$ cat src/rtl/mem_port_arbiter_if.sv
// Handshake bundle between the two requesters (F, D), the arbiter and the RAM port.
interface mem_port_arbiter_if #(
  parameter int ADDRESS_WIDTH = 32,
  parameter int DATA_WIDTH    = 8
);
  logic                     f_req, d_req, f_lock, d_lock, f_we, d_we;
  logic [ADDRESS_WIDTH-1:0] f_addr, d_addr;
  logic [DATA_WIDTH-1:0]    f_wdata, d_wdata, f_rdata, d_rdata;
  logic                     f_busy, d_busy, f_done, d_done, f_err, d_err;
  logic [ADDRESS_WIDTH-1:0] mem_addr;
  logic                     mem_we, mem_req, mem_busy;
  logic [DATA_WIDTH-1:0]    mem_wdata, mem_rdata;

  // arbiter side
  modport slave (
    input  f_req, d_req, f_lock, d_lock, f_we, d_we, f_addr, d_addr, f_wdata, d_wdata,
           mem_rdata, mem_busy,
    output f_rdata, d_rdata, f_busy, d_busy, f_done, d_done, f_err, d_err,
           mem_addr, mem_we, mem_wdata, mem_req
  );

  // requesters + RAM side
  modport master (
    output f_req, d_req, f_lock, d_lock, f_we, d_we, f_addr, d_addr, f_wdata, d_wdata,
           mem_rdata, mem_busy,
    input  f_rdata, d_rdata, f_busy, d_busy, f_done, d_done, f_err, d_err,
           mem_addr, mem_we, mem_wdata, mem_req
  );
endinterface

$ cat src/rtl/mem_port_arbiter.sv
// Two-requester arbiter for one byte-wide RAM port with locked bursts and busy watchdog.
// Optional MEM_ARB_ROUND_ROBIN_EN: round-robin on simultaneous requests instead of D-first.
module mem_port_arbiter #(
  parameter int ADDRESS_WIDTH  = 32,
  parameter int DATA_WIDTH     = 8,
  parameter int LOCK_MAX       = 4,
  parameter int TIMEOUT_CYCLES = 255
) (
  input  logic                 clk,
  input  logic                 reset,
  mem_port_arbiter_if.slave    bus
);
  localparam int LOCK_W = $clog2(LOCK_MAX + 1);

  typedef enum logic [1:0] {IDLE, ISSUE, WAIT, DONE} state_t;

  state_t                   state;
  logic                     ownD;
  logic [LOCK_W-1:0]        lockCnt;
  logic [7:0]               timer;
  logic                     winD, selD, ownLock, ownReq, lockOk;
  logic [ADDRESS_WIDTH-1:0] selAddr;
  logic                     selWe;
  logic [DATA_WIDTH-1:0]    selWdata;

`ifdef MEM_ARB_ROUND_ROBIN_EN
  logic lastD;
  always_comb begin
    winD = bus.d_req & (~bus.f_req | ~lastD);
  end
`else
  always_comb begin
    winD = bus.d_req;
  end
`endif

  // IDLE latches the arbitration winner; DONE re-latches the current owner for a locked beat
  assign selD     = (state == IDLE) ? winD : ownD;
  assign selAddr  = selD ? bus.d_addr  : bus.f_addr;
  assign selWe    = selD ? bus.d_we    : bus.f_we;
  assign selWdata = selD ? bus.d_wdata : bus.f_wdata;
  assign ownLock  = ownD ? bus.d_lock  : bus.f_lock;
  assign ownReq   = ownD ? bus.d_req   : bus.f_req;
  assign lockOk   = ownLock & ownReq & ~(bus.f_err | bus.d_err) &
                    (32'(lockCnt) + 1 < LOCK_MAX);

  always_ff @(posedge clk or posedge reset) begin
    if (reset) begin
      state         <= IDLE;
      ownD          <= 1'b0;
      lockCnt       <= '0;
      timer         <= '0;
`ifdef MEM_ARB_ROUND_ROBIN_EN
      lastD         <= 1'b1;
`endif
      bus.mem_addr  <= '0;
      bus.mem_we    <= 1'b0;
      bus.mem_wdata <= '0;
      bus.mem_req   <= 1'b0;
      bus.f_rdata   <= '0;
      bus.d_rdata   <= '0;
      bus.f_busy    <= 1'b0;
      bus.d_busy    <= 1'b0;
      bus.f_done    <= 1'b0;
      bus.d_done    <= 1'b0;
      bus.f_err     <= 1'b0;
      bus.d_err     <= 1'b0;
    end else begin
      bus.mem_req <= 1'b0;
      bus.f_done  <= 1'b0;
      bus.d_done  <= 1'b0;
      bus.f_err   <= 1'b0;
      bus.d_err   <= 1'b0;
      case (state)
        IDLE: begin
          if (bus.f_req | bus.d_req) begin
            ownD          <= winD;
            bus.mem_addr  <= selAddr;
            bus.mem_we    <= selWe;
            bus.mem_wdata <= selWdata;
            bus.f_busy    <= ~winD;
            bus.d_busy    <= winD;
            bus.mem_req   <= 1'b1;
            state         <= ISSUE;
          end
        end
        ISSUE: begin
          timer <= '0;
          state <= WAIT;
        end
        WAIT: begin
          if (!bus.mem_busy) begin
            if (!bus.mem_we) begin
              if (ownD) bus.d_rdata <= bus.mem_rdata;
              else      bus.f_rdata <= bus.mem_rdata;
            end
            bus.f_done <= ~ownD;
            bus.d_done <= ownD;
            bus.f_busy <= 1'b0;
            bus.d_busy <= 1'b0;
            state      <= DONE;
          end else if (timer == 8'(TIMEOUT_CYCLES - 1)) begin
            bus.f_err  <= ~ownD;
            bus.d_err  <= ownD;
            bus.f_busy <= 1'b0;
            bus.d_busy <= 1'b0;
            state      <= DONE;
          end else begin
            timer <= timer + 8'd1;
          end
        end
        DONE: begin
`ifdef MEM_ARB_ROUND_ROBIN_EN
          lastD <= ownD;
`endif
          if (lockOk) begin
            lockCnt       <= lockCnt + LOCK_W'(1);
            bus.mem_addr  <= selAddr;
            bus.mem_we    <= selWe;
            bus.mem_wdata <= selWdata;
            bus.f_busy    <= ~ownD;
            bus.d_busy    <= ownD;
            bus.mem_req   <= 1'b1;
            state         <= ISSUE;
          end else begin
            lockCnt <= '0;
            state   <= IDLE;
          end
        end
        default: state <= IDLE;
      endcase
    end
  end
endmodule

$ cat src/flat_wrapper.sv
// flat-port wrapper written by rule: the top's interface ports become plain ports
module mem_port_arbiter_flat 
#(
  parameter int ADDRESS_WIDTH  = 32,
  parameter int DATA_WIDTH     = 8,
  parameter int LOCK_MAX       = 4,
  parameter int TIMEOUT_CYCLES = 255
)
  (clk, reset, bus_f_req, bus_d_req, bus_f_lock, bus_d_lock, bus_f_we, bus_d_we, bus_f_addr, bus_d_addr, bus_f_wdata, bus_d_wdata, bus_mem_rdata, bus_mem_busy, bus_f_rdata, bus_d_rdata, bus_f_busy, bus_d_busy, bus_f_done, bus_d_done, bus_f_err, bus_d_err, bus_mem_addr, bus_mem_we, bus_mem_wdata, bus_mem_req);
  mem_port_arbiter_if #(.ADDRESS_WIDTH(ADDRESS_WIDTH), .DATA_WIDTH(DATA_WIDTH)) bus_i ();
  input  logic clk;
  input  logic reset;
  input wire logic [$bits(bus_i.f_req)-1:0] bus_f_req;
  input wire logic [$bits(bus_i.d_req)-1:0] bus_d_req;
  input wire logic [$bits(bus_i.f_lock)-1:0] bus_f_lock;
  input wire logic [$bits(bus_i.d_lock)-1:0] bus_d_lock;
  input wire logic [$bits(bus_i.f_we)-1:0] bus_f_we;
  input wire logic [$bits(bus_i.d_we)-1:0] bus_d_we;
  input wire logic [$bits(bus_i.f_addr)-1:0] bus_f_addr;
  input wire logic [$bits(bus_i.d_addr)-1:0] bus_d_addr;
  input wire logic [$bits(bus_i.f_wdata)-1:0] bus_f_wdata;
  input wire logic [$bits(bus_i.d_wdata)-1:0] bus_d_wdata;
  input wire logic [$bits(bus_i.mem_rdata)-1:0] bus_mem_rdata;
  input wire logic [$bits(bus_i.mem_busy)-1:0] bus_mem_busy;
  output wire logic [$bits(bus_i.f_rdata)-1:0] bus_f_rdata;
  output wire logic [$bits(bus_i.d_rdata)-1:0] bus_d_rdata;
  output wire logic [$bits(bus_i.f_busy)-1:0] bus_f_busy;
  output wire logic [$bits(bus_i.d_busy)-1:0] bus_d_busy;
  output wire logic [$bits(bus_i.f_done)-1:0] bus_f_done;
  output wire logic [$bits(bus_i.d_done)-1:0] bus_d_done;
  output wire logic [$bits(bus_i.f_err)-1:0] bus_f_err;
  output wire logic [$bits(bus_i.d_err)-1:0] bus_d_err;
  output wire logic [$bits(bus_i.mem_addr)-1:0] bus_mem_addr;
  output wire logic [$bits(bus_i.mem_we)-1:0] bus_mem_we;
  output wire logic [$bits(bus_i.mem_wdata)-1:0] bus_mem_wdata;
  output wire logic [$bits(bus_i.mem_req)-1:0] bus_mem_req;
  assign bus_i.f_req = bus_f_req;
  assign bus_i.d_req = bus_d_req;
  assign bus_i.f_lock = bus_f_lock;
  assign bus_i.d_lock = bus_d_lock;
  assign bus_i.f_we = bus_f_we;
  assign bus_i.d_we = bus_d_we;
  assign bus_i.f_addr = bus_f_addr;
  assign bus_i.d_addr = bus_d_addr;
  assign bus_i.f_wdata = bus_f_wdata;
  assign bus_i.d_wdata = bus_d_wdata;
  assign bus_i.mem_rdata = bus_mem_rdata;
  assign bus_i.mem_busy = bus_mem_busy;
  assign bus_f_rdata = bus_i.f_rdata;
  assign bus_d_rdata = bus_i.d_rdata;
  assign bus_f_busy = bus_i.f_busy;
  assign bus_d_busy = bus_i.d_busy;
  assign bus_f_done = bus_i.f_done;
  assign bus_d_done = bus_i.d_done;
  assign bus_f_err = bus_i.f_err;
  assign bus_d_err = bus_i.d_err;
  assign bus_mem_addr = bus_i.mem_addr;
  assign bus_mem_we = bus_i.mem_we;
  assign bus_mem_wdata = bus_i.mem_wdata;
  assign bus_mem_req = bus_i.mem_req;
  mem_port_arbiter #(.ADDRESS_WIDTH(ADDRESS_WIDTH), .DATA_WIDTH(DATA_WIDTH), .LOCK_MAX(LOCK_MAX), .TIMEOUT_CYCLES(TIMEOUT_CYCLES)) u_core (.clk(clk), .reset(reset), .bus(bus_i));
endmodule
$ cat config.mk
export PLATFORM = asap7
export DESIGN_NAME = mem_port_arbiter_flat
export DESIGN_NICKNAME = d
export VERILOG_FILES = /design/src/rtl/mem_port_arbiter_if.sv /design/src/rtl/mem_port_arbiter.sv /design/src/flat_wrapper.sv
export SDC_FILE = /design/constraint.sdc
export NUM_CORES = 1
export LEC_CHECK = 0
export ABC_CLOCK_PERIOD_IN_PS = 340
export BUFFER_PORTS_ARGS = -buffer_cell BUFx4_ASAP7_75t_R
export CAP_MARGIN = 10
export CORE_MARGIN = 2.5
export CORE_UTILIZATION = 40
export CORNER = TC
export CTS_CLUSTER_SIZE = 40
export DETAILED_ROUTE_END_ITERATION = 16
export PLACE_DENSITY = 0.66
export SLEW_MARGIN = 20
export SYNTH_ARGS = -nofsm -noshare
export SYNTH_HDL_FRONTEND = slang
export SYNTH_SLANG_ARGS = --single-unit
$ cat constraint.sdc
# times in ps, capacitances in fF
create_clock -name clk -period 340 [get_ports clk]
set_input_delay 17 -clock clk [delete_from_list [all_inputs] [get_ports clk]]
set_output_delay 17 -clock clk [all_outputs]
set_load 10 [all_outputs]
Yosys cells after proc, flatten, opt, wreduce, memory -nomap -nowiden
Cells that the tools add are included.
W data, S select, Z words.
{"block": "op_classes", "addsub": 3, "order_cmp": 1, "reduce_logical": 11, "n_bitwise": 10, "mux": 45, "n_eq_ne": 9}
{"operator": "$mux W32", "n": 3}
{"operator": "$pmux W32 S2", "n": 1}
{"operator": "$mux W8", "n": 5}
{"operator": "$lt A32 B3 Y1 const B", "n": 1}
{"operator": "$pmux W8 S2", "n": 2}
{"operator": "$mux W1", "n": 25}
{"operator": "$reduce_and A4 Y1", "n": 3}
{"operator": "$add A8 B1 Y8 const B", "n": 1}
{"operator": "$eq A8 B8 Y1 const B", "n": 1}
{"operator": "$pmux W2 S4", "n": 1}
{"operator": "$mux W2", "n": 3}
{"operator": "$ne A2 B2 Y1 const B", "n": 3}
{"operator": "$pmux W1 S3", "n": 2}
{"operator": "$reduce_and A3 Y1", "n": 2}
{"operator": "$not A1 Y1", "n": 5}
{"operator": "$add A3 B1 Y4 const B", "n": 1}
{"operator": "$eq A2 B2 Y1 const B", "n": 2}
{"operator": "$pmux W1 S2", "n": 2}
{"operator": "$reduce_and A2 Y1", "n": 2}
{"operator": "$reduce_bool A2 Y1", "n": 2}
{"operator": "$add A3 B1 Y3 const B", "n": 1}
{"operator": "$and A1 B1 Y1", "n": 3}
{"operator": "$mux W3", "n": 1}
{"operator": "$ne A3 B2 Y1 const B", "n": 1}
{"operator": "other kinds (5)", "n": 6}
{"block": "word_totals", "out_inout_bits": 64, "reg_bits": 78, "in_bits": 97, "word_cells": 95}

Longest topological paths before layout
{"block": "depth", "ltp_word": 6, "depth_mapped": 8, "depth_no_buf": 5}

Worst setup path before layout
OpenSTA, ideal clock, no wires.
{"block": "synth_path", "path_kind": "register to register", "from": "register u_core.ownD", "to": "register, netlist name u_core.bus.mem_addr[12]", "arrival_time_ps": 245.9, "slack_ps": 75.4, "path_buffers": 2, "path_stages_with_launch": 8, "setup_time_ps": 18.8, "required_ps": 321.2, "path_cell_list": "DFFASRHQNx1 > BUFx6f > AND2x4 > AO32x1 > AOI21x1 > BUFx6f > AND2x2 > AO21x2"}
{"block": "synth_via", "elab_chain_len": 6, "word_cells_on_any_way": 12, "classes_between": "1 x eq/ne; 7 x mux; 3 x bitwise; 1 x reduce/logical"}
{"item": "start, declared", "line_no": "mem_port_arbiter.sv:18", "rtl": "logic ownD;"}
{"item": "start signal, assigned", "line_no": "mem_port_arbiter.sv:77", "rtl": "ownD <= winD;"}
{"item": "$mux W1 (on tied branches)", "line_no": "mem_port_arbiter.sv:42, mem_port_arbiter.sv:43"}
{"item": "$and A1 B1 Y1 (3 in series)", "line_no": "mem_port_arbiter.sv:44", "rtl": "assign lockOk = ownLock & ownReq & ~(bus.f_err | bus.d_err) &"}
{"item": "$ne A2 B1 Y1 (no line)"}
{"item": "$reduce_and A3 Y1 (no line)"}
Several ways; a longest one is shown, not always the timed one. The select of a mux whose other input is x is not followed.
A chain may end at the register's enable or synchronous reset.

Worst setup path after layout
{"block": "layout_path", "from": "register u_core.ownD", "to": "register, netlist name u_core.bus.mem_addr[30]"}
{"block": "layout_via", "elab_chain_len": 6, "word_cells_on_any_way": 12, "classes_between": "1 x eq/ne; 7 x mux; 3 x bitwise; 1 x reduce/logical"}
{"item": "$mux W1 (on tied branches)", "line_no": "mem_port_arbiter.sv:42, mem_port_arbiter.sv:43"}
{"item": "$and A1 B1 Y1 (3 in series)", "line_no": "mem_port_arbiter.sv:44"}
{"item": "$ne A2 B1 Y1 (no line)"}
{"item": "$reduce_and A3 Y1 (no line)"}
Several ways; a longest one is shown, not always the timed one. The select of a mux whose other input is x is not followed.

==> flow_summary.json <==
{
  "outcome": "complete, no violations",
  "peakVddDrop_mv": 5.50,
  "dr.pass1.iters": 4,
  "drc": 0,
  "leakage_nw": 64.9,
  "initialDrtViolationCount": 101,
  "synthDistinctLibCells": 34,
  "busiest_layer": "M2",
  "cellPowerDensity_nw_per_um2": 23100,
  "min_from": "bus_f_addr[23]",
  "crit_required_ps": 386,
  "m3_usage_pct": 11.4,
  "yosysSeqAreaShare_pct": 48.1,
  "holdPathStages": 3,
  "area_growth_pct": 42.4,
  "cts-resized-gates": 0,
  "synth_async_sr_flop_share_pct": 100,
  "fin_crit_ps": 303,
  "critPathLaunchType": "register",
  "slowest_stage": "DFFASRHQNx1",
  "clock-sinks": 77,
  "path_clk_slew_ps": 22,
  "hold_viol": 0,
  "synthTopCellsByArea": "DFFASRHQNx1, AO21x1, AND3x1",
  "hpwl_mm": 1.33,
  "worstMarginPinSlew_ps": 120,
  "drive_gt1_share_pct": 49.1,
  "post-route-util_pct": 59.3,
  "synth_top_cell_area_share_pct": 48.1,
  "syn_avg_cell_area_um2": 0.136,
  "cts_made_buffers": 9,
  "reg2regPathDepth": 6,
  "crit_fanout": 21,
  "ioPinCount": 161,
  "cp_slowest_stage_delay_ps": 89,
  "ctsHtreeMaxLevel": 3,
  "cts_tree": "done",
  "m2_usage_pct": 14.4,
  "io_buffers": 160,
  "initial_core_util_pct": 41.6,
  "hp-class": "in2reg",
  "ys.flop_type": "DFFASRHQNx1",
  "n_fill_cell": 822,
  "ys_top_cells_by_count": "DFFASRHQNx1, INVx1, AO21x1",
  "die_y_um": 17.3,
  "hold_buffers": 40,
  "finalSetupViolations": 0,
  "root_buffer": "BUFx4",
  "crit_chain": "AND2x4 -> AO32x1 -> AOI21x1 -> BUFx3 -> AND2x2 -> AO21x2",
  "core_area_um2": 146,
  "drt-total-wl_mm": 1.72,
  "postCtsSetupBuffers": 0,
  "grt_max_degree": 52,
  "end_kind": "register",
  "crit_cells": 6,
  "wl_per_cell_um": 2.10,
  "fin_crit_sh_pct": 89.2,
  "layout.nets": 826,
  "yosys.area.top_type": "DFFASRHQNx1",
  "grt_pass1_wl_mm": 2.58,
  "grt_use_m4_pct": 4.83,
  "yosysWarnings": 1,
  "clock_skew_ps": 4.04,
  "drv_cap": 0,
  "grt_usage_pct": 6.81,
  "worstSetupStartpoint": "u_core.ownD",
  "fp.dieW_um": 17.3,
  "ff_latch_area_um2": 29.2,
  "vias": 4991,
  "drv_slew": 0,
  "max_freq_ghz": 3.30,
  "rows": 44,
  "worstPathArrival_ps": 349,
  "multi_input_area_um2": 24.9,
  "insertion_delay_ps": 63,
  "first_global_vias": 4620,
  "tns_ps": 0,
  "via_per_inst": 6.08,
  "r2r-start": "u_core.ownD",
  "gp_congestion": 0.560,
  "crit_type": "reg2reg",
  "synthCells": 446,
  "syn_area_um2": 60.6,
  "ys_seq_elements": 77,
  "slew_headroom_pct": 62.6,
  "clockBufferDepth": 2,
  "num_antenna_cells": 0,
  "rsz0062_at_grt": "no",
  "grt_overflow": 0,
  "crit_buf_inv": 1,
  "critPathTopFamily": "flip-flops",
  "dieArea_um2": 300,
  "final_antenna_net_count": 0
}
## cells in the final DEF, fill, tap and decap left out, types with 8 or more instances in the layout
| master | synthesis | routed |
|---|---|---|
| BUFx4 | 0 | 169 |
| DFFASRHQNx1 | 77 | 77 |
| TIEHIx1 | 1 | 77 |
| INVx1 | 77 | 76 |
| BUFx2 | 14 | 56 |
| AO21x1 | 55 | 55 |
| AND3x1 | 50 | 50 |
| AND2x2 | 46 | 46 |
| AO21x2 | 40 | 40 |
| OA21x2 | 19 | 19 |
| NAND2x1 | 14 | 14 |
| BUFx3 | 0 | 8 |
## stage by stage
step	power (W)	setup slack [ps]	cell area, um2	cells	hold slack, ps
2_1_floorplan	0.00158	75.4	63.9	522	22.7
3_3_place_gp	0.00182	50.7	80.9	753	52.6
3_5_place_dp	0.00183	46.1	80.9	753	52.8
4_1_cts	0.00200	40.8	85.4	808	0.622
5_1_grt	0.00206	29.9	86.3	821	0.480
6_report	0.00199	36.9	86.3	821	3.76
## worst paths after layout
| path | endpoint | slack (ps) |
|---|---|---|
| min reg2reg | u_core.lockCnt[1] | 60 |
| min | u_core.bus.mem_addr[23] | 4 |
| max reg2reg | u_core.bus.mem_addr[30] | 37 |
| max | u_core.bus.mem_addr[30] | 37 |
| max in group asynchronous | u_core.bus.mem_wdata[6] | 215 |
| min in group asynchronous | u_core.bus.d_busy | 20 |
## cell families (layout without fill, tap and decap cells)
kind of cell,Yosys count,count (layout),share of synthesized area (%)
AO/OA/AOI/OAI,130,130,21.1
AND/OR/NAND/NOR,130,130,19.2
buffers and inverters,105,316,10.6
flip-flops,77,77,48.1
XOR/XNOR,3,3,0.794
other,1,77,0.0722
## worst min-delay path, cell delays in order
cell    delay, ps
BUFx4          22
AO21x1         21
AO21x2         23
## state kept, by name, indices dropped and copies added, names as in the netlist
register / count
u_core.bus.mem_addr: 32
u_core.bus.d_rdata: 8
u_core.bus.f_rdata: 8
u_core.bus.mem_wdata: 8
u_core.timer: 8
u_core.lockCnt: 2
u_core.state: 2
u_core.bus.d_busy: 1
u_core.bus.d_done: 1
u_core.bus.d_err: 1
u_core.bus.f_busy: 1
u_core.bus.f_done: 1
u_core.bus.f_err: 1
u_core.bus.mem_req: 1
u_core.bus.mem_we: 1
u_core.ownD: 1
## routing by layer
metal | routed length [um] | share of wire (%)
M7 | 0 | 0
M5 | 126 | 7.3
M2 | 641 | 37
M6 | 0 | 0
M3 | 700 | 41
M4 | 253 | 15
## cell type report
type	instances	area share (%)
tie	77	3.90
clock buffer	14	1.72
multi-input combinational	263	28.9
inverter	78	4.04
tap	88	2.97
timing repair buffer	223	24.5
clock inverter	1	0.0845
sequential	77	33.8
## power breakdown
group	total, W	switching (W)	internal, W
combinational	0.00136	0.000782	0.000573
clock	0.000162	0.0000850	0.0000768
sequential	0.000474	0.0000541	0.000420
total	0.00199	0.000922	0.00107
Note: power is estimated with default switching activity, not from simulation.
